### src/rtl/decim_sched_pkg.sv
// Shared types and defaults for the decimation-chain scheduler.
// The FSM state enum, default sizing constants and the stage-index
// width helper live here so the arbiter and the top agree on widths.
package decim_sched_pkg;

   typedef enum logic [1:0] {
      S_IDLE,
      S_ISSUE,
      S_WAIT,
      S_RETIRE
   } sched_state_t;

   localparam int DEF_NUM_STAGES  = 4;
   localparam int DEF_DECIM       = 4;
   localparam int DEF_DATA_W      = 8;
   localparam int DEF_ENG_TIMEOUT = 64;

   // Width of an index into n items, never narrower than one bit
   function automatic int stage_idx_w(input int n);
      return (n > 1) ? $clog2(n) : 1;
   endfunction

endpackage

### src/rtl/decim_sched_arb.sv
// Highest-index-first priority encoder over the per-stage pending flags.
// Favouring the deepest stage drains the chain before admitting new
// input, which keeps the shallow slots from backing up behind it.
module decim_sched_arb
   import decim_sched_pkg::*;
#(
   parameter  int NUM_STAGES = DEF_NUM_STAGES,
   localparam int SW         = stage_idx_w(NUM_STAGES)
) (
   input  logic [NUM_STAGES-1:0] pend_v,
   output logic [SW-1:0]         grant,
   output logic                  any_valid
);

   // Ascending scan so the last (highest) valid index wins
   always_comb begin
      grant     = '0;
      any_valid = 1'b0;
      for (int i = 0; i < NUM_STAGES; i++) begin
         if (pend_v[i]) begin
            grant     = SW'(i);
            any_valid = 1'b1;
         end
      end
   end

endmodule

### src/rtl/decim_chain_scheduler.sv
// Time-multiplexes one shared FIR/decimate MAC engine across a cascade of
// decimation stages. Each stage owns a one-entry pending slot and a
// decimation phase; the FSM grants the engine one job at a time and routes
// compute results to the next stage's slot or to the audio output.
// Optional feature macro: SCHED_OVERRUN_CNT_EN adds per-stage 8-bit
// saturating drop counters on the overrun_cnt port.
module decim_chain_scheduler
   import decim_sched_pkg::*;
#(
   parameter  int NUM_STAGES  = DEF_NUM_STAGES,
   parameter  int DECIM       = DEF_DECIM,
   parameter  int DATA_W      = DEF_DATA_W,
   parameter  int ENG_TIMEOUT = DEF_ENG_TIMEOUT,
   localparam int SW          = stage_idx_w(NUM_STAGES)
) (
   input  logic                     clk,
   input  logic                     rst_n,
   input  logic                     en,
   input  logic                     in_valid,
   input  logic signed [DATA_W-1:0] in_data,
   output logic                     eng_start,
   output logic [SW-1:0]            eng_stage,
   output logic signed [DATA_W-1:0] eng_sample,
   output logic                     eng_compute,
   input  logic                     eng_done,
   input  logic signed [DATA_W-1:0] eng_result,
   output logic                     out_valid,
   output logic signed [DATA_W-1:0] out_data,
   output logic [NUM_STAGES-1:0]    overrun,
   output logic                     timeout_err,
   input  logic                     clr_err,
   output logic                     busy
`ifdef SCHED_OVERRUN_CNT_EN
   ,
   output logic [NUM_STAGES*8-1:0]  overrun_cnt
`endif
);

   localparam int PW   = stage_idx_w(DECIM);
   localparam int TW   = $clog2(ENG_TIMEOUT + 1);
   localparam int LAST = NUM_STAGES - 1;

   sched_state_t              state;
   logic [NUM_STAGES-1:0]     pend_v;
   logic signed [DATA_W-1:0]  pend_d [NUM_STAGES];
   logic [PW-1:0]             phase  [NUM_STAGES];
   logic [TW-1:0]             tmr;
   logic signed [DATA_W-1:0]  res_q;

   logic [SW-1:0]             grant;
   logic                      any_valid;
   logic                      grant_go;
   logic                      retire_fill;
   logic                      timeout_hit;
   logic signed [DATA_W-1:0]  sel_d;
   logic                      sel_comp;
   logic [NUM_STAGES-1:0]     take;
   logic [NUM_STAGES-1:0]     fill_v;
   logic [NUM_STAGES-1:0]     drop;
   logic signed [DATA_W-1:0]  fill_d [NUM_STAGES];

   decim_sched_arb #(
      .NUM_STAGES (NUM_STAGES)
   ) u_arb (
      .pend_v    (pend_v),
      .grant     (grant),
      .any_valid (any_valid)
   );

   assign busy = (state != S_IDLE);

   // Grant selection, slot fill/consume decode and drop detection
   always_comb begin
      grant_go    = (state == S_IDLE) && en && any_valid;
      retire_fill = (state == S_RETIRE) && eng_compute && (eng_stage != SW'(LAST));
      timeout_hit = (state == S_WAIT) && !eng_done && (tmr >= TW'(ENG_TIMEOUT - 1));
      sel_d       = '0;
      sel_comp    = 1'b0;
      for (int s = 0; s < NUM_STAGES; s++) begin
         take[s]   = grant_go && (grant == SW'(s));
         fill_v[s] = 1'b0;
         fill_d[s] = '0;
         if (grant == SW'(s)) begin
            sel_d    = pend_d[s];
            sel_comp = (phase[s] == PW'(DECIM - 1));
         end
      end
      fill_v[0] = in_valid;
      fill_d[0] = in_data;
      for (int s = 1; s < NUM_STAGES; s++) begin
         if (retire_fill && (eng_stage == SW'(s - 1))) begin
            fill_v[s] = 1'b1;
            fill_d[s] = res_q;
         end
      end
      drop = fill_v & pend_v & ~take;
   end

   // Pending slots: a fill wins if the slot is empty or consumed this cycle
   always_ff @(posedge clk or negedge rst_n) begin
      if (!rst_n) begin
         pend_v <= '0;
         for (int s = 0; s < NUM_STAGES; s++) pend_d[s] <= '0;
      end else begin
         for (int s = 0; s < NUM_STAGES; s++) begin
            if (fill_v[s] && (!pend_v[s] || take[s])) begin
               pend_v[s] <= 1'b1;
               pend_d[s] <= fill_d[s];
            end else if (take[s]) begin
               pend_v[s] <= 1'b0;
            end
         end
      end
   end

   // Decimation phase advances only when a job retires normally
   always_ff @(posedge clk or negedge rst_n) begin
      if (!rst_n) begin
         for (int s = 0; s < NUM_STAGES; s++) phase[s] <= '0;
      end else begin
         for (int s = 0; s < NUM_STAGES; s++) begin
            if ((state == S_RETIRE) && (eng_stage == SW'(s))) begin
               phase[s] <= (phase[s] == PW'(DECIM - 1)) ? '0 : phase[s] + 1'b1;
            end
         end
      end
   end

   // Job FSM: grant, launch, wait with timeout, retire; outputs registered
   always_ff @(posedge clk or negedge rst_n) begin
      if (!rst_n) begin
         state       <= S_IDLE;
         eng_start   <= 1'b0;
         eng_stage   <= '0;
         eng_sample  <= '0;
         eng_compute <= 1'b0;
         tmr         <= '0;
         res_q       <= '0;
         out_valid   <= 1'b0;
         out_data    <= '0;
         timeout_err <= 1'b0;
      end else begin
         eng_start <= 1'b0;
         out_valid <= 1'b0;
         case (state)
            S_IDLE: begin
               if (grant_go) begin
                  eng_stage   <= grant;
                  eng_sample  <= sel_d;
                  eng_compute <= sel_comp;
                  eng_start   <= 1'b1;
                  state       <= S_ISSUE;
               end
            end
            S_ISSUE: begin
               tmr   <= TW'(1);
               state <= S_WAIT;
            end
            S_WAIT: begin
               if (eng_done) begin
                  res_q <= eng_result;
                  state <= S_RETIRE;
                  if (eng_compute && (eng_stage == SW'(LAST))) begin
                     out_valid <= 1'b1;
                     out_data  <= eng_result;
                  end
               end else if (timeout_hit) begin
                  state <= S_IDLE;
               end else begin
                  tmr <= tmr + 1'b1;
               end
            end
            S_RETIRE: begin
               state <= S_IDLE;
            end
            default: begin
               state <= S_IDLE;
            end
         endcase
         if (clr_err) timeout_err <= 1'b0;
         else if (timeout_hit) timeout_err <= 1'b1;
      end
   end

   // Sticky per-stage drop flags; a clear beats a same-cycle drop
   always_ff @(posedge clk or negedge rst_n) begin
      if (!rst_n) overrun <= '0;
      else if (clr_err) overrun <= '0;
      else overrun <= overrun | drop;
   end

`ifdef SCHED_OVERRUN_CNT_EN
   // Per-stage saturating drop counters, stage 0 in the low byte
   always_ff @(posedge clk or negedge rst_n) begin
      if (!rst_n) begin
         overrun_cnt <= '0;
      end else if (clr_err) begin
         overrun_cnt <= '0;
      end else begin
         for (int s = 0; s < NUM_STAGES; s++) begin
            if (drop[s] && (overrun_cnt[s*8 +: 8] != 8'hFF)) begin
               overrun_cnt[s*8 +: 8] <= overrun_cnt[s*8 +: 8] + 8'd1;
            end
         end
      end
   end
`endif

endmodule

### config.mk
export PLATFORM = asap7
export DESIGN_NAME = decim_chain_scheduler
export DESIGN_NICKNAME = d
export VERILOG_FILES = /design/src/rtl/decim_sched_pkg.sv /design/src/rtl/decim_sched_arb.sv /design/src/rtl/decim_chain_scheduler.sv
export SDC_FILE = /design/constraint.sdc
export NUM_CORES = 1
export LEC_CHECK = 0
export BUFFER_PORTS_ARGS = -buffer_cell BUFx4_ASAP7_75t_R
export CAP_MARGIN = 20
export CORE_ASPECT_RATIO = 0.6
export CORE_MARGIN = 2
export CORE_UTILIZATION = 40
export CORNER = WC
export CTS_CLUSTER_SIZE = 16
export DETAILED_ROUTE_END_ITERATION = 7
export PLACE_DENSITY = 0.65
export REMOVE_ABC_BUFFERS = 1
export SYNTH_ARGS = -nofsm -noshare
export SYNTH_HDL_FRONTEND = slang
export SYNTH_SLANG_ARGS = --single-unit
### constraint.sdc
# times in ps, capacitances in fF
create_clock -name clk -period 370 [get_ports clk]
set_input_delay 18.5 -clock clk [delete_from_list [all_inputs] [get_ports clk]]
set_output_delay 18.5 -clock clk [all_outputs]
set_load 2 [all_outputs]
### asap7_excerpts/config.mk
# From asap7/config.mk (excerpt)
# The design's config.mk overrides what is set with ?=.
export DONT_USE_CELLS          = *x1p*_ASAP7* *xp*_ASAP7*
export DONT_USE_CELLS          += SDF* ICG*
export MIN_ROUTING_LAYER       ?= M2
export MIN_CLK_ROUTING_LAYER   ?= M4
export MAX_ROUTING_LAYER       ?= M7
### asap7_excerpts/tech.lef
# From asap7/lef/asap7_tech_1x_201209.lef (excerpt)
LAYER M2
  TYPE ROUTING ;
  DIRECTION HORIZONTAL ;
  WIDTH 0.018 ;
  PITCH 0.045 0.036 ;
END M2
LAYER M3
  TYPE ROUTING ;
  DIRECTION VERTICAL ;
  PITCH 0.036 ;
  WIDTH 0.018 ;
END M3
LAYER M4
  TYPE ROUTING ;
  DIRECTION HORIZONTAL ;
  PITCH 0.048 ;
  WIDTH 0.024 ;
END M4
LAYER M5
  TYPE ROUTING ;
  DIRECTION VERTICAL ;
  PITCH 0.048 ;
  WIDTH 0.024 ;
END M5
LAYER M6
  TYPE ROUTING ;
  DIRECTION HORIZONTAL ;
  PITCH 0.064 ;
  WIDTH 0.032 ;
END M6
LAYER M7
  TYPE ROUTING ;
  DIRECTION VERTICAL ;
  PITCH 0.064 ;
  WIDTH 0.032 ;
  TYPE ROUTING ;
  DIRECTION VERTICAL ;
END M7
# From asap7/lef/asap7sc7p5t_28_R_1x_220121a.lef (excerpt)
SITE asap7sc7p5t
  CLASS CORE ;
  SIZE 0.054 BY 0.270 ;
END asap7sc7p5t
### asap7_excerpts/setRC.tcl
# From asap7/setRC.tcl (excerpt)
# Resistance in kohm and capacitance in fF, per um of wire. Final timing uses extracted values instead.
set_layer_rc -layer M2 -resistance 4.62311E-02 -capacitance 1.84542E-01
set_layer_rc -layer M3 -resistance 3.63251E-02 -capacitance 1.53955E-01
set_layer_rc -layer M4 -resistance 2.03083E-02 -capacitance 1.89434E-01
set_layer_rc -layer M5 -resistance 1.93005E-02 -capacitance 1.71593E-01
set_layer_rc -layer M6 -resistance 1.18619E-02 -capacitance 1.76146E-01
set_layer_rc -layer M7 -resistance 1.25311E-02 -capacitance 1.47030E-01
set_wire_rc -signal -resistance 3.23151E-02 -capacitance 1.73323E-01
set_wire_rc -clock -resistance 5.13971E-02 -capacitance 1.44549E-01
### asap7_excerpts/cells.lib
/* Excerpt of the cell library that the flow read, with its values unchanged. Cells: for some kinds
   of gate, the type with the most instances after synthesis of run 1. It also covers part of the
   worst setup path after synthesis of run 1. Some of that path's arcs have their delay table, with
   only the index points near the path's slews and loads. Where several tables fit an arc's edges,
   the slowest sets its delay; tables that set no delay on this path are left out. Units and nominal
   conditions, the same in each file, are given once. Everything else is left out. */
/* asap7/lib/NLDM/asap7sc7p5t_AO_RVT_SS_nldm_211120.lib.gz */
library (asap7sc7p5t_AO_RVT_SS_nldm_211120) {
  delay_model : table_lookup;
  capacitive_load_unit (1,ff);
  leakage_power_unit : "1pW";
  time_unit : "1ps";
  voltage_unit : "1V";
  nom_temperature : 100;
  nom_voltage : 0.63;
  operating_conditions (PVT_0P63V_100C) {
    process : 1;
    temperature : 100;
    voltage : 0.63;
  }
  lu_table_template (delay_template_7x7_x1) {
    variable_1 : input_net_transition;
    variable_2 : total_output_net_capacitance;
  }
  cell (AOI21x1_ASAP7_75t_R) {
    area : 0.11664;
    leakage_power () {
      value : 1808.77;
    }
    pin (Y) {
      direction : output;
      function : "(!A1 * !B) + (!A2 * !B)";
      timing () {
        related_pin : "A2";
        timing_sense : negative_unate;
        timing_type : combinational;
        cell_rise (delay_template_7x7_x1) {
          index_1 ("40, 80, 160");
          index_2 ("0.36, 0.72");
          values ( \
            "19.9613, 22.8421", \
            "24.6821, 28.2825", \
            "30.551, 35.4307" \
          );
        }
      }
      timing () {
        related_pin : "B";
        timing_sense : negative_unate;
        timing_type : combinational;
        when : "(A1 * !A2)";
        cell_rise (delay_template_7x7_x1) {
          index_1 ("10, 20, 40");
          index_2 ("2.88, 5.76, 11.52");
          values ( \
            "30.6509, 48.9096, 85.3163", \
            "33.5064, 51.896, 88.2735", \
            "39.7861, 58.305, 94.8436" \
          );
        }
      }
    }
    pin (A1) {
      direction : input;
      capacitance : 1.02945;
      rise_capacitance : 1.02081;
      fall_capacitance : 1.02945;
    }
    pin (A2) {
      direction : input;
      capacitance : 0.885352;
      rise_capacitance : 0.885352;
      fall_capacitance : 0.883103;
    }
    pin (B) {
      direction : input;
      capacitance : 1.06635;
      rise_capacitance : 1.06635;
      fall_capacitance : 1.06424;
    }
  }
}
/* asap7/lib/NLDM/asap7sc7p5t_INVBUF_RVT_SS_nldm_220122.lib.gz */
library (asap7sc7p5t_INVBUF_RVT_SS_nldm_211120) {
  lu_table_template (delay_template_7x7_x1) {
    variable_1 : input_net_transition;
    variable_2 : total_output_net_capacitance;
  }
  cell (BUFx2_ASAP7_75t_R) {
    area : 0.0729;
    pin (Y) {
      direction : output;
      function : "A";
      timing () {
        related_pin : "A";
        timing_sense : positive_unate;
        timing_type : combinational;
        cell_fall (delay_template_7x7_x1) {
          index_1 ("80, 160, 320");
          index_2 ("1.44, 2.88, 5.76");
          values ( \
            "51.0861, 56.051, 64.2226", \
            "65.5947, 71.0918, 79.6918", \
            "84.2326, 90.3932, 99.7744" \
          );
        }
      }
    }
    pin (A) {
      direction : input;
      capacitance : 0.5065;
      rise_capacitance : 0.5065;
      fall_capacitance : 0.506375;
    }
  }
  cell (INVx1_ASAP7_75t_R) {
    area : 0.04374;
    leakage_power () {
      value : 707.158;
    }
    pin (Y) {
      direction : output;
      function : "!A";
    }
    pin (A) {
      direction : input;
      capacitance : 0.578766;
      rise_capacitance : 0.578766;
      fall_capacitance : 0.578112;
    }
  }
}
/* asap7/lib/NLDM/asap7sc7p5t_OA_RVT_SS_nldm_211120.lib.gz */
library (asap7sc7p5t_OA_RVT_SS_nldm_211120) {
  cell (OA21x2_ASAP7_75t_R) {
    area : 0.10206;
    leakage_power () {
      value : 2495.68;
    }
    pin (Y) {
      direction : output;
      function : "(A1 * B) + (A2 * B)";
    }
    pin (A1) {
      direction : input;
      capacitance : 0.513005;
      rise_capacitance : 0.508331;
      fall_capacitance : 0.513005;
    }
    pin (A2) {
      direction : input;
      capacitance : 0.542924;
      rise_capacitance : 0.542924;
      fall_capacitance : 0.542145;
    }
    pin (B) {
      direction : input;
      capacitance : 0.531608;
      rise_capacitance : 0.531608;
      fall_capacitance : 0.525547;
    }
  }
}
/* asap7/lib/NLDM/asap7sc7p5t_SEQ_RVT_SS_nldm_220123.lib */
library (asap7sc7p5t_SEQ_RVT_SS_nldm_220123) {
  lu_table_template (delay_template_7x7) {
    variable_1 : input_net_transition;
    variable_2 : total_output_net_capacitance;
  }
  cell (DFFASRHQNx1_ASAP7_75t_R) {
    area : 0.37908;
    leakage_power () {
      value : 4004.39;
    }
    pin (QN) {
      direction : output;
      function : "IQN";
      timing () {
        related_pin : "CLK";
        timing_sense : non_unate;
        timing_type : rising_edge;
        cell_fall (delay_template_7x7) {
          index_1 ("5, 10");
          index_2 ("2.88, 5.76");
          values ( \
            "103.894, 124.444", \
            "105.75, 126.286" \
          );
        }
      }
    }
    pin (CLK) {
      direction : input;
      capacitance : 0.433982;
      rise_capacitance : 0.433982;
      fall_capacitance : 0.433396;
    }
    pin (D) {
      direction : input;
      capacitance : 0.527811;
      rise_capacitance : 0.527811;
      fall_capacitance : 0.521693;
    }
    pin (RESETN) {
      direction : input;
      capacitance : 0.704025;
      rise_capacitance : 0.704025;
      fall_capacitance : 0.701066;
    }
    pin (SETN) {
      direction : input;
      capacitance : 1.02641;
      rise_capacitance : 1.02641;
      fall_capacitance : 1.0259;
    }
    ff (IQN,IQNN) {
      clear : "!SETN";
      clocked_on : "CLK";
      next_state : "!D";
      preset : "!RESETN";
    }
  }
}
/* asap7/lib/NLDM/asap7sc7p5t_SIMPLE_RVT_SS_nldm_211120.lib.gz */
library (asap7sc7p5t_SIMPLE_RVT_SS_nldm_211120) {
  lu_table_template (delay_template_7x7_x1) {
    variable_1 : input_net_transition;
    variable_2 : total_output_net_capacitance;
  }
  cell (NOR2x1_ASAP7_75t_R) {
    area : 0.08748;
    pin (Y) {
      direction : output;
      function : "(!A * !B)";
      timing () {
        related_pin : "B";
        timing_sense : negative_unate;
        timing_type : combinational;
        cell_fall (delay_template_7x7_x1) {
          index_1 ("40, 80, 160");
          index_2 ("5.76, 11.52");
          values ( \
            "48.0459, 75.9674", \
            "63.4005, 91.3216", \
            "87.6635, 122.453" \
          );
        }
      }
    }
    pin (A) {
      direction : input;
      capacitance : 0.940205;
      rise_capacitance : 0.913092;
      fall_capacitance : 0.940205;
    }
    pin (B) {
      direction : input;
      capacitance : 0.955654;
      rise_capacitance : 0.955654;
      fall_capacitance : 0.953931;
    }
  }
}
Word-level counts from Yosys, hierarchy flattened. Cells that the tools add are included.

Flip-flop bits (word level): 87. Input bits: 22. Output and inout port bits: 27. Logic and storage cells: 145.

$add $sub $neg: 5. $lt $le $gt $ge: 1. Eq/ne operators: 18. Multiplexer cells: 48. Bitwise operators: 4. Reduce and logical (&&, ||, !) cells: 46.

Operators with widths (number): two-way mux 8 bit (7); two-way mux 1 bit (27); logical AND 1 bit (22); == test 2 bit, second input constant (10); two-way mux 2 bit (9); two-way mux 7 bit (2); case mux 7 bit (2 select lines) (1); nonzero test 2 bit (7); adder 2 x 1 -> 2 bit, second input constant (4); bitwise AND 4 bit (2); inequality test 2 bit, second input constant (4); case mux 2 bit (4 select lines) (1); adder 7 x 1 -> 7 bit, second input constant (1); >= comparator 7 x 6 -> 1 bit, second input constant (1); == test 2 x 1 -> 1 bit, second input constant (3); logical NOT 2 bit (3); AND reduction 2 bit (3); AND reduction 3 bit (2); logical NOT 1 bit (5); logical OR 1 bit (4); two-way mux 4 bit (1); inverter 4 bit (1); OR 4 bit (1); inequality test 3 bit, second input constant (1).

Longest topological paths before layout. Gate-level depths: netlist of run 1.

Word-level depth: 10. Mapped depth: 7. Gate-level depth less buffers: 5.

Modules after synthesis. From an unflattened synthesis of run 1, not the netlist that was laid out.

Cells, all modules: 408. Area total of the unflattened synthesis: 62.811 um^2.

Modules (own cells, without submodules): decim_chain_scheduler (times used 1, cells an instance 403, area an instance 62.359 um^2, sequential area each 32.980 um^2); decim_sched_arb (times used 1, cells an instance 5, area an instance 0.452 um^2, sequential area each 0.000 um^2).

Least setup slack after synthesis of run 1. No wires, ideal clock.

Path kind: reg2reg. Start: reg pend_v[2]. End: reg pend_d[10] (netlist bit). Setup time: 39.6 ps. Data arrival time: 342.4 ps. Required time: 330.4 ps. Slack: -12.0 ps. Cell stages (with the launch flop): 5. Buffers on the path: 1. Period minus slack after synthesis: 382.0 ps. Cell sequence: DFFASRHQNx1 -> BUFx2 -> AOI21x1 -> NOR2x1 -> AOI21x1.

Longest elaborated chain between the ends: 6. Elaborated cells between the ends (all ways): 10. Those cells by class: 1 x eq/ne; 4 x mux; 5 x reduce/logical.

RTL lines: start, declared (RTL line decim_chain_scheduler.sv:44) `logic [NUM_STAGES-1:0] pend_v;`; start signal, assigned (RTL line decim_chain_scheduler.sv:102) `pend_v <= '0;`; start signal, assigned by index (RTL line decim_chain_scheduler.sv:107) `pend_v[s] <= 1'b1;`; start signal, assigned by index (RTL line decim_chain_scheduler.sv:110) `pend_v[s] <= 1'b0;`; two-way mux 2 bit / two-way mux 1 bit (equally long branches) (2 in a row) (RTL line decim_sched_arb.sv:20) `if (pend_v[i]) begin`; == test 2 bit / logical AND 1 bit (equally long branches) (RTL line decim_chain_scheduler.sv:80, decim_chain_scheduler.sv:74); logical AND 1 bit (RTL line decim_chain_scheduler.sv:80) `take[s] = grant_go && (grant == SW'(s));`; logical OR 1 bit * (RTL line decim_chain_scheduler.sv:106) `if (fill_v[s] && (!pend_v[s] || take[s])) begin`; logical AND 1 bit * (RTL line decim_chain_scheduler.sv:106); end signal, assigned by index (RTL line decim_chain_scheduler.sv:108) `pend_d[s] <= fill_d[s];`; end, declared (RTL line decim_chain_scheduler.sv:45) `logic signed [DATA_W-1:0] pend_d [NUM_STAGES];`.

Mark *: on every way between the ends. The rest lies on a longest branch, timed or not. A chain may end at the register's enable or synchronous reset.

Worst setup path in the final report of run 1.
Start: reg state[1]. End: reg pend_d[20] (netlist bit).

Longest elaborated chain between the ends: 6. Elaborated cells between the ends (all ways): 12. Those cells by class: 1 x eq/ne; 2 x mux; 9 x reduce/logical.

RTL lines: start, declared (RTL line decim_chain_scheduler.sv:43) `sched_state_t state;`; start signal, assigned (RTL line decim_chain_scheduler.sv:132) `state <= S_IDLE;`; start signal, assigned (RTL line decim_chain_scheduler.sv:152) `state <= S_ISSUE;`; start signal, assigned (RTL line decim_chain_scheduler.sv:157) `state <= S_WAIT;`; == test 2 bit / logical NOT 2 bit (equally long branches) (RTL line decim_chain_scheduler.sv:75, decim_chain_scheduler.sv:74); logical AND 1 bit, on equally long branches (2 in a row) (RTL line decim_chain_scheduler.sv:75, decim_chain_scheduler.sv:74); logical AND 1 bit, on equally long branches (RTL line decim_chain_scheduler.sv:91, decim_chain_scheduler.sv:80); two-way mux 1 bit / logical OR 1 bit (equally long branches) (RTL line decim_chain_scheduler.sv:91, decim_chain_scheduler.sv:106); logical AND 1 bit (RTL line decim_chain_scheduler.sv:106).

Several ways; a longest one is shown, not always the timed one.

The excerpt's cells in the synthesized netlist of run 1.
Cells by type: DFFASRHQNx1 (number 87, area 32.980 um^2); INVx1 (number 47, area 2.056 um^2); AOI21x1 (number 40, area 4.666 um^2); OA21x2 (number 32, area 3.266 um^2); BUFx2 (number 12, area 0.875 um^2); NOR2x1 (number 10, area 0.875 um^2); other types (29) (number 169, area 17.758 um^2); all cells (number 397, area 62.475 um^2).

Slew, load and delay along the worst setup path after synthesis of run 1. No wires, ideal clock.

Path kind: reg2reg. Launch clock arrival: 0.0 ps.

Arc by arc: DFFASRHQNx1 (timing arc CLK to QN, edges rise to fall, input slew 0.0 ps, fanout 7, load capacitance 5.30 fF, cell delay 119.3 ps); BUFx2 (timing arc A to Y, edges fall to fall, input slew 82.7 ps, fanout 10, load capacitance 5.51 fF, cell delay 64.0 ps); AOI21x1 (timing arc B to Y, edges fall to rise, input slew 36.3 ps, fanout 10, load capacitance 5.88 fF, cell delay 57.9 ps); NOR2x1 (timing arc B to Y, edges rise to fall, input slew 94.1 ps, fanout 8, load capacitance 7.06 fF, cell delay 74.3 ps); AOI21x1 (timing arc A2 to Y, edges fall to rise, input slew 86.9 ps, fanout 1, load capacitance 0.53 fF, cell delay 26.9 ps).

Data arrival time: 342.4 ps. Required time: 330.4 ps. Slack: -12.0 ps.

==> results of run 1 <==
[what timing repair did]
action,in CTS,in global routing
endpoints found under the hold margin,70,1
pin swaps,0,5
cloned,0,2
hold buffers,32,1
endpoints found under the setup margin,55,68
setup buffers,4,5
[worst max-delay path, delay by kind of cell (launching register included)]
kind / cells / cell delay [ps]
flops: 1 / 125
buf+inv: 2 / 87
simple gates: 1 / 78
compound gates: 2 / 58
[worst max-delay path by stage]
stage                               end  slack [ps]  cells past startpoint
after CTS                    pend_d[15]          -5                      5
after global placement       pend_d[23]          -8                      5
after floorplan           eng_sample[0]        -130                      5
after detailed placement     pend_d[20]         -18                      5
final                        pend_d[20]         -11                      5
after global routing           phase[5]         -20                      5
[registers in the layout (all words and copies together), names as in the netlist]
| register | flops |
|---|---|
| eng_start | 1 |
| pend_d | 32 |
| phase | 8 |
| res_q | 8 |
| tmr | 7 |
| eng_compute | 1 |
| pend_v | 4 |
| state | 2 |
| eng_stage | 2 |
| out_data | 8 |
| timeout_err | 1 |
| overrun | 4 |
| out_valid | 1 |
| eng_sample | 8 |
[through the flow]
step | total power (µW) | instances | instance area [µm²]
global placement | 931.9 | 621 | 75.20
floorplan | 772.1 | 462 | 64.34
detailed placement | 939.9 | 621 | 75.20
CTS | 1078 | 671 | 79.61
global route | 1134 | 679 | 80.69
finish | 1091 | 679 | 80.69
[area by class of cell]
cell class | instances | area [µm²]
Fill cell | 760 | 70.87
Sequential cell | 87 | 32.98
Multi-Input combinational cell | 237 | 25.54
Timing Repair Buffer | 132 | 12.22
Tie cell | 87 | 3.805
Inverter | 51 | 2.391
Tap cell | 70 | 2.041
Clock buffer | 14 | 1.618
Timing Repair inverter | 1 | 0.08748
[power groups by stage]
stage               registers, µW  clock network [µW]  logic [µW]
floorplan                     441                   0         331
global placement              431                   0         500
detailed placement            432                   0         508
CTS                           426                 131         521
global route                  433                 137         564
finish                        426                 128         537
[kinds of logic (layout without fill, tap and decap cells)]
logic type / Yosys count / count (layout)
xor+xnor: 8 / 8
other cells: 1 / 87
flops: 87 / 87
buf+inv: 72 / 198
compound gates: 124 / 124
simple gates: 105 / 105
[routing by layer]
metal / track usage, % / vias to the layer above / wire [µm]
M1: - / 1672 / -
M2: 15.68 / 2495 / 602
M3: 9.518 / 247 / 563
M4: 2.401 / 23 / 139
M5: 1.150 / 2 / 23
M6: 0 / 0 / 0
M7: 0 / - / 0
[cells in the final DEF (no fill, tap or decap), types with 5 or more instances in the layout]
cell type / netlist / layout
OA21x2: 32 / 32
DFFASRHQNx1: 87 / 87
XOR2x2: 6 / 6
AND2x2: 15 / 12
INVx1: 47 / 46
BUFx3: 4 / 13
AND3x1: 18 / 16
OR5x1: 5 / 5
BUFx6f: 3 / 13
AO21x1: 12 / 12
OA22x2: 8 / 8
OAI21x1: 9 / 9
AO21x2: 5 / 5
OR4x1: 6 / 6
AOI21x1: 40 / 40
BUFx4: 0 / 56
OR3x1: 8 / 8
NAND2x1: 14 / 13
OA211x2: 11 / 11
TIEHIx1: 1 / 87
NOR2x1: 10 / 9
OR2x2: 21 / 21
BUFx2: 12 / 59
==> impl_metrics.toml, run 1 <==
[timing]
worst_pin_slew_ps = 98.44
fin_crit_sh_pct = 102.9
finalSetupViolations = 34
final_hold_viol_count = 0
post-route-worst-setup-slack_ps = -10.66
slew_viol_final = 0
max_clock_freq_mhz = 2627
finalSetupTns_ps = -181.1
rsz_0062_raised_after_global_routing = "true"
whs_ps = 8.090
slew_headroom_pct = 69.24
clock-skew-final_ps = 7.475
period_minus_slack_ps = 380.7

[placement]
hpwl_um = 1005
placer_congestion = 0.5615
port_buffers = 48
post_placement_worst_setup_slack_ps = -18.41

[global_routing]
grt_max_degree = 41
grt_use_total_pct = 5.812
first_global_vias = 3961
grt_first_pass_wirelength_um = 2127
global_route.overflow_total = 0

[yosys]
synth.top_cells.by_count = "DFFASRHQNx1 (87), INVx1 (47), AOI21x1 (40), OA21x2 (32), OR2x2 (21)"
synth_async_sr_flop_share_pct = 100.0
synth.yosys.warnings = 1
most_frequent_cell_after_synthesis = "DFFASRHQNx1"
synth_top_cells_by_area = "DFFASRHQNx1 (53%), AOI21x1 (7.5%), OA21x2 (5.2%)"
synthSimpleGateAreaFrac_pct = 15.71
syn_area_per_cell_um2 = 0.1574
synth_xor_area_share_pct = 2.054
postSynthRegisterBits = 87
mappedNetlistArea_um2 = 62.48
synth_largest_area_cell = "DFFASRHQNx1"
netlist-cell-type-count = 35
ys_seq_area_share_pct = 52.79
synth-adder-area-share_pct = 0
synth_cells = 397
synth-main-ff-cell = "DFFASRHQNx1"
netlist.area_leader.share_pct = 52.79
synth_comb_area_leader = "compound AO/OA/AOI/OAI gates"
synth_compound_gate_area_share_pct = 22.61

[worst_hold_path]
worst_hold_path_type = "in -> async"

[run]
drv.max_cap_violation_count = 0

[setup_path]
crit_path_top_delay_cell = "DFFASRHQNx1"
critPathCaptureType = "flop"
setup.reg_to_reg.worst_slack_ps = -11
critPathLaunch = "state[1]"
critical_path.startpoint_type = "flop"
worstRegToRegCells = 5
timing.rr.start = "state[1]"
path_cells = "BUFx3 -> OR5x1 -> BUFx6f -> OA21x2 -> AOI21x1"
cp_data_arrival_time_ps = 442
timing.critical_path.slowest_cell_delay_ps = 125
biggest_fanout_along_the_worst_timing_path = 10
worstReg2RegEnd = "pend_d[20]"
worstSetupPathType = "reg -> reg"
worstPathRequired_ps = 431

[power]
power.ir.vdd_worst_uv = 4969
p_comb_share_pct = 49.2
sequentialPowerShare_pct = 39.1
power_switching_uw = 390.1
switching_share_pct = 35.77
total_leakage_power_uw = 0.8576
clkPwrFrac_pct = 11.7
intPower_uw = 699.7
power-per-cell-area_nw_per_um2 = 13520

[finish]
drive_above_1_share_pct = 42.69
area_growth_pct = 29.15
post-route-util_pct = 53.24
diodes = 0
finalNetCount = 628

[floorplanning]
rows = 35
initial_core_util_pct = 41.22
core_area_um2 = 151.6
chip_width_um = 20.13
number_of_ports_placed_on_the_die_boundary = 49
die_area_um2 = 275.4
die_h_um = 13.68

[cts]
cts_max_level = 3
tritoncts.num_buffers = 9
clk_pin_slew_ps = 37
cts.sinks = 87
tritoncts = "built"
clk_path_buf_depth = 2
clk_latency_ps = 93
clock-root-buffer = "BUFx4"

[route]
post_drt_via_cell_ratio = 6.538
totalWireLength_um = 1329
drt_drc_violations_left = 0
drt_pass1_iterations = 3
drt_first_iter_violations = 110
vias = 4439
wire_per_inst_um = 1.957
drtAntennaViolNets = 0

[status]
run_status = "finished, violations left"
violations_in_the_final_reports = "negative setup slack"
No activity file was read; power rests on OpenSTA's default activity.
==> inputs of run 2 (changes only) <==
--- a/config.mk
+++ b/config.mk
@@ -5,16 +5,17 @@
 export SDC_FILE = /design/constraint.sdc
 export NUM_CORES = 1
 export LEC_CHECK = 0
+export ABC_AREA = 1
 export BUFFER_PORTS_ARGS = -buffer_cell BUFx4_ASAP7_75t_R
 export CAP_MARGIN = 20
 export CORE_ASPECT_RATIO = 0.6
-export CORE_MARGIN = 2
 export CORE_UTILIZATION = 40
 export CORNER = WC
 export CTS_CLUSTER_SIZE = 16
 export DETAILED_ROUTE_END_ITERATION = 7
 export PLACE_DENSITY = 0.65
 export REMOVE_ABC_BUFFERS = 1
+export SETUP_SLACK_MARGIN = 40.0
 export SYNTH_ARGS = -nofsm -noshare
 export SYNTH_HDL_FRONTEND = slang
 export SYNTH_SLANG_ARGS = --single-unit
==> impl_metrics.toml, run 2 <==
[status]
run_status = "finished, violations left"
violations_in_the_final_reports = "negative setup slack"

[floorplanning]
number_of_ports_placed_on_the_die_boundary = 49
die_h_um = 11.85
core_area_um2 = 159.0
chip_width_um = 18.42
die_area_um2 = 218.3
rows = 36
initial_core_util_pct = 40.70

[finish]
fin_cells = 759
largest_register_ff_count = 32
post-route-util_pct = 55.39
multiInputGateArea_um2 = 28.66
drive_above_1_share_pct = 35.81
seqCellArea_um2 = 32.98
fillCellCount = 839
diodes = 0
area_growth_pct = 36.11
largest_register = "pend_d"
final_design_area_no_fill_um2 = 88.09
layout_common_cells = "DFFASRHQNx1 (87), TIEHIx1 (87), BUFx2 (82)"
finalNetCount = 705

[yosys]
syn_area_per_cell_um2 = 0.1488
synth.yosys.warnings = 1
synth_largest_area_cell = "DFFASRHQNx1"
netlist.area_leader.share_pct = 50.96
netlist-cell-type-count = 31
mappedNetlistArea_um2 = 64.72
synth_async_sr_flop_share_pct = 100.0
ys_seq_area_share_pct = 50.96
synth_cells = 435
postSynthRegisterBits = 87
most_frequent_cell_after_synthesis = "DFFASRHQNx1"
synth.top_cells.by_count = "DFFASRHQNx1 (87), INVx1 (67), NAND2x1 (57), NOR2x1 (32), AND3x1 (30)"
synth-main-ff-cell = "DFFASRHQNx1"
synth_top_cells_by_area = "DFFASRHQNx1 (51%), NAND2x1 (7.7%), OAI21x1 (5.2%)"

[route]
wire_per_inst_um = 1.827
drt_first_iter_violations = 118
vias = 4797
totalWireLength_um = 1387
route.m4.wl_um = 151
m2Wirelength_um = 589
drt_pass1_iterations = 3
drtAntennaViolNets = 0
routed.top_layer = "M5"
drt_drc_violations_left = 0
post_drt_via_cell_ratio = 6.320
wl_m3_um = 613

[global_routing]
grt_use_total_pct = 8.062
global_route.overflow_total = 0
first_global_vias = 4581
grt_first_pass_wirelength_um = 2251
grt_max_degree = 37

[timing]
finalSetupViolations = 48
worst_pin_slew_ps = 113.4
final_hold_viol_count = 0
slew_viol_final = 0
slew_headroom_pct = 64.56
rsz_0062_raised_after_global_routing = "true"
clock-skew-final_ps = 7.181
max_clock_freq_mhz = 2581
post-route-worst-setup-slack_ps = -17.42
fin_crit_sh_pct = 104.7
period_minus_slack_ps = 387.4

[power]
p_comb_share_pct = 50.3
sequentialPowerShare_pct = 37.0
intPower_uw = 624.7
power-per-cell-area_nw_per_um2 = 11720
clkPwrFrac_pct = 12.7
switching_share_pct = 39.41
power.ir.vdd_worst_uv = 4855
power_switching_uw = 407.0
power_uw = 1033
total_leakage_power_uw = 0.9750

[cts]
clk_latency_ps = 95
clk_path_buf_depth = 2
cts_max_level = 3
clk_pin_slew_ps = 40
clock-root-buffer = "BUFx4"
cts.sinks = 87
tritoncts = "built"
tritoncts.num_buffers = 9

[placement]
post_placement_worst_setup_slack_ps = -33.98
placedInstanceArea_um2 = 77.83
port_buffers = 48
hpwl_um = 997.1
placer_congestion = 0.5932
dpl.cell_count = 675

[setup_path]
worstSetupPathType = "reg -> reg"
timing.critical_path.slowest_cell_delay_ps = 126
worstPathRequired_ps = 435
path_cells = "BUFx3 -> OR4x2 -> NOR2x2 -> BUFx12f -> NAND3x2 -> OAI21x1"
count_of_buffer_and_inverter_cells_on_the_critical_path = 2
critical_path.top_delay_family = "flip-flops"
cp_data_arrival_time_ps = 453
biggest_fanout_along_the_worst_timing_path = 8
critPathCaptureType = "flop"
crit_path_top_delay_cell = "DFFASRHQNx1"
critical_path.startpoint_type = "flop"

[worst_hold_path]
worst_hold_path_type = "in -> reg"

[run]
drv.max_cap_violation_count = 0
run 2: cell count changes after synthesis, moves of 12 or more:
cell / before / now
OR2x2: 21 / 0
AOI21x1: 40 / 16
AND3x1: 18 / 30
NOR2x1: 10 / 32
NAND2x1: 14 / 57
OA21x2: 32 / 11
INVx1: 47 / 67
OAI21x1: 9 / 29
AO21x1: 12 / 29
run 2: worst paths after layout:
kind | end | slack, ps | cells past startpoint | start
min in group asynchronous | tmr[6] | 19 | 5 | rst_n
min | res_q[6] | 6 | 4 | eng_result[6]
min reg2reg | pend_d[4] | 78 | 1 | res_q[4]
max in group asynchronous | eng_start | 295 | 5 | rst_n
max reg2reg | pend_d[23] | -17 | 6 | state[0]
max | pend_d[23] | -17 | 6 | state[0]
run 2: power groups by stage:
stage                     Combinational, µW  Sequential, µW  Clock, µW
after global routing                    546             388        139
after floorplan                         302             385          0
after detailed placement                440             388          0
after global placement                  434             387          0
after CTS                               486             382        133
final                                   520             382        131
run 2: worst reg2reg max path, delay by kind of cell (launching register included):
family,cells,stage delay [ps]
AOI/OAI and AO/OA,1,14
and+or+nand+nor,3,133
buffers and inverters,2,86
DFF,1,126
run 2: final cells by class:
cell class,instances,area share (%)
sequential,87,37.44
tap,72,2.383
clock buffer,11,1.506
inverter,70,3.641
tie,87,4.320
multi-input combinational,262,32.54
timing repair inverter,1,0.09930
clock inverter,4,0.3807
timing repair buffer,165,17.69
run 2: repair_timing:
action | CTS | global route
hold endpoints to repair | 67 | 0
setup buffers | 13 | 5
endpoints found under the setup margin | 81 | 86
pin swaps | 16 | 16
cloned | 6 | 1
hold buffers | 44 | 0
run 2: logic make-up (layout without fill, tap and decap cells):
group,count (synthesis),after routing,synth area share (%)
flip-flops,87,87,50.96
XOR/XNOR,8,8,1.982
AND/OR/NAND/NOR,160,161,23.56
AO/OA/AOI/OAI,93,93,15.70
other,1,87,0.06758
buffers and inverters,86,251,7.727
run 2: layer usage:
metal,vias to the layer above,track usage [%]
M1,1789,-
M2,2668,21.06
M3,299,14.62
M4,41,2.311
M5,0,1.728
M6,0,0
M7,-,0
run 2: through the flow:
step / TNS (ps) / hold WS, ps
after floorplan: -4419 / -9.748
after global placement: -299.2 / 42.06
after detailed placement: -584.9 / 43.97
after CTS: -365.3 / 2.330
after global routing: -1092 / 0.7320
final: -494.8 / 6.082
==> inputs of run 3 (changes only) <==
--- a/config.mk
+++ b/config.mk
@@ -8,7 +8,7 @@
 export ABC_AREA = 1
 export BUFFER_PORTS_ARGS = -buffer_cell BUFx4_ASAP7_75t_R
 export CAP_MARGIN = 20
-export CORE_ASPECT_RATIO = 0.6
+export CORE_ASPECT_RATIO = 0.7
 export CORE_UTILIZATION = 40
 export CORNER = WC
 export CTS_CLUSTER_SIZE = 16
==> impl_metrics.toml, run 3 (synthesis results as in run 2) <==
[status]
run_status = "finished, violations left"
violations_in_the_final_reports = "negative setup slack"

[finish]
fillCellCount = 824
largest_register_ff_count = 32
area_growth_pct = 43.50
final_design_area_no_fill_um2 = 92.87
layout_common_cells = "BUFx2 (95), DFFASRHQNx1 (87), TIEHIx1 (87)"
finalNetCount = 748
drive_above_1_share_pct = 41.04
diodes = 0
post-route-util_pct = 58.13
fin_cells = 809
seqCellArea_um2 = 32.98
largest_register = "pend_d"
multiInputGateArea_um2 = 28.74
final_common_cell = "BUFx2"

[route]
drt_drc_violations_left = 0
drtAntennaViolNets = 0
drt_first_iter_violations = 136
wire_per_inst_um = 1.764
drt_pass1_iterations = 3
vias = 4924
post_drt_via_cell_ratio = 6.087
totalWireLength_um = 1427

[setup_path]
critPathCaptureType = "flop"
worstPathRequired_ps = 435
cp_data_arrival_time_ps = 466
critical_path.startpoint_type = "flop"
biggest_fanout_along_the_worst_timing_path = 8
worstSetupPathType = "reg -> reg"

[floorplanning]
initial_core_util_pct = 40.51
core_area_um2 = 159.8
die_area_um2 = 217.5
rows = 39
chip_width_um = 17.20
number_of_ports_placed_on_the_die_boundary = 49
die_h_um = 12.64

[timing]
whs_ps = 6.911
rsz_0062_raised_after_global_routing = "true"
period_minus_slack_ps = 401.1
final_hold_viol_count = 0
slew_headroom_pct = 58.71
post-route-worst-setup-slack_ps = -31.13
worst_pin_slew_ps = 132.1
clock-skew-final_ps = 6.758
finalSetupViolations = 47
slew_viol_final = 0
max_clock_freq_mhz = 2493
fin_crit_sh_pct = 108.4

[power]
total_leakage_power_uw = 1.105
power-per-cell-area_nw_per_um2 = 11790
power_uw = 1095
power.ir.vdd_worst_uv = 4505

[placement]
dpl.cell_count = 693
port_buffers = 48
placer_congestion = 0.6148
hpwl_um = 986.5
placedInstanceArea_um2 = 79.18

[cts]
tritoncts.num_buffers = 9
cts.sinks = 87
cts_max_level = 3
clk_pin_slew_ps = 37
clock-root-buffer = "BUFx4"
tritoncts = "built"
clk_latency_ps = 97
clk_path_buf_depth = 2

[global_routing]
grt_max_degree = 44
grt_use_total_pct = 7.986
global_route.overflow_total = 0
first_global_vias = 4690
grt_first_pass_wirelength_um = 2238

[worst_hold_path]
worst_hold_path_type = "in -> reg"

[run]
drv.max_cap_violation_count = 0
## run 3: repair_timing
| item | in CTS | in global routing |
|---|---|---|
| setup endpoints to repair | 83 | 87 |
| gates cloned | 4 | 2 |
| pin swaps | 37 | 39 |
| setup buffers | 26 | 18 |
| hold buffers | 43 | 7 |
| endpoints found under the hold margin | 74 | 7 |
## run 3: worst paths after layout
kind	end	depth (start not counted)	slack, ps	start
setup / recovery	pend_d[14]	8	-31	state[0]
hold / removal	overrun[1]	5	7	clr_err
setup reg to reg	pend_d[14]	8	-31	state[0]
hold reg to reg	pend_d[0]	1	80	res_q[0]
max in group asynchronous	tmr[6]	5	287	rst_n
min in group asynchronous	out_data[7]	5	22	rst_n
## run 3: worst max-delay path, stage by stage (launching register included)
cell	delay [ps]
DFFASRHQNx1	120
NOR2x1	34
BUFx3	34
AND3x1	42
NAND2x1	23
NOR2x1	33
BUFx6f	45
NAND2x1	22
OAI21x1	14
## run 3: layout make-up
class,instances,area share (%)
Clock buffer,14,1.743
Clock inverter,2,0.1570
Inverter,70,3.501
Multi-Input combinational cell,262,30.94
Sequential cell,87,35.51
Tap cell,78,2.449
Tie cell,87,4.097
Timing Repair Buffer,209,21.60
## run 3: per-layer routing
| metal | GRT usage [%] | up-vias | share of wire [%] | wire length, µm |
|---|---|---|---|---|
| M7 | 0 | - | 0 | 0 |
| M6 | 0 | 0 | 0 | 0 |
| M5 | 2.229 | 0 | 2.3 | 33 |
| M4 | 3.251 | 40 | 9.8 | 140 |
| M3 | 15.01 | 256 | 48 | 686 |
| M2 | 18.95 | 2746 | 40 | 567 |
| M1 | - | 1882 | - | - |
## run 3: power breakdown
group	total, µW	leakage (µW)	switching, µW	internal [µW]
combinational	577	0.876	279	297
clock	135	0.0297	71.6	63.0
sequential	384	0.200	62.7	321
## run 3: metrics by stage
stage	setup slack, ps	setup TNS (ps)
detailed placement	-23.03	-416.9
global route	-37.17	-1175
CTS	-20.28	-418.6
floorplan	-155.8	-4419
finish	-31.13	-793.6
global placement	-11.77	-257.5
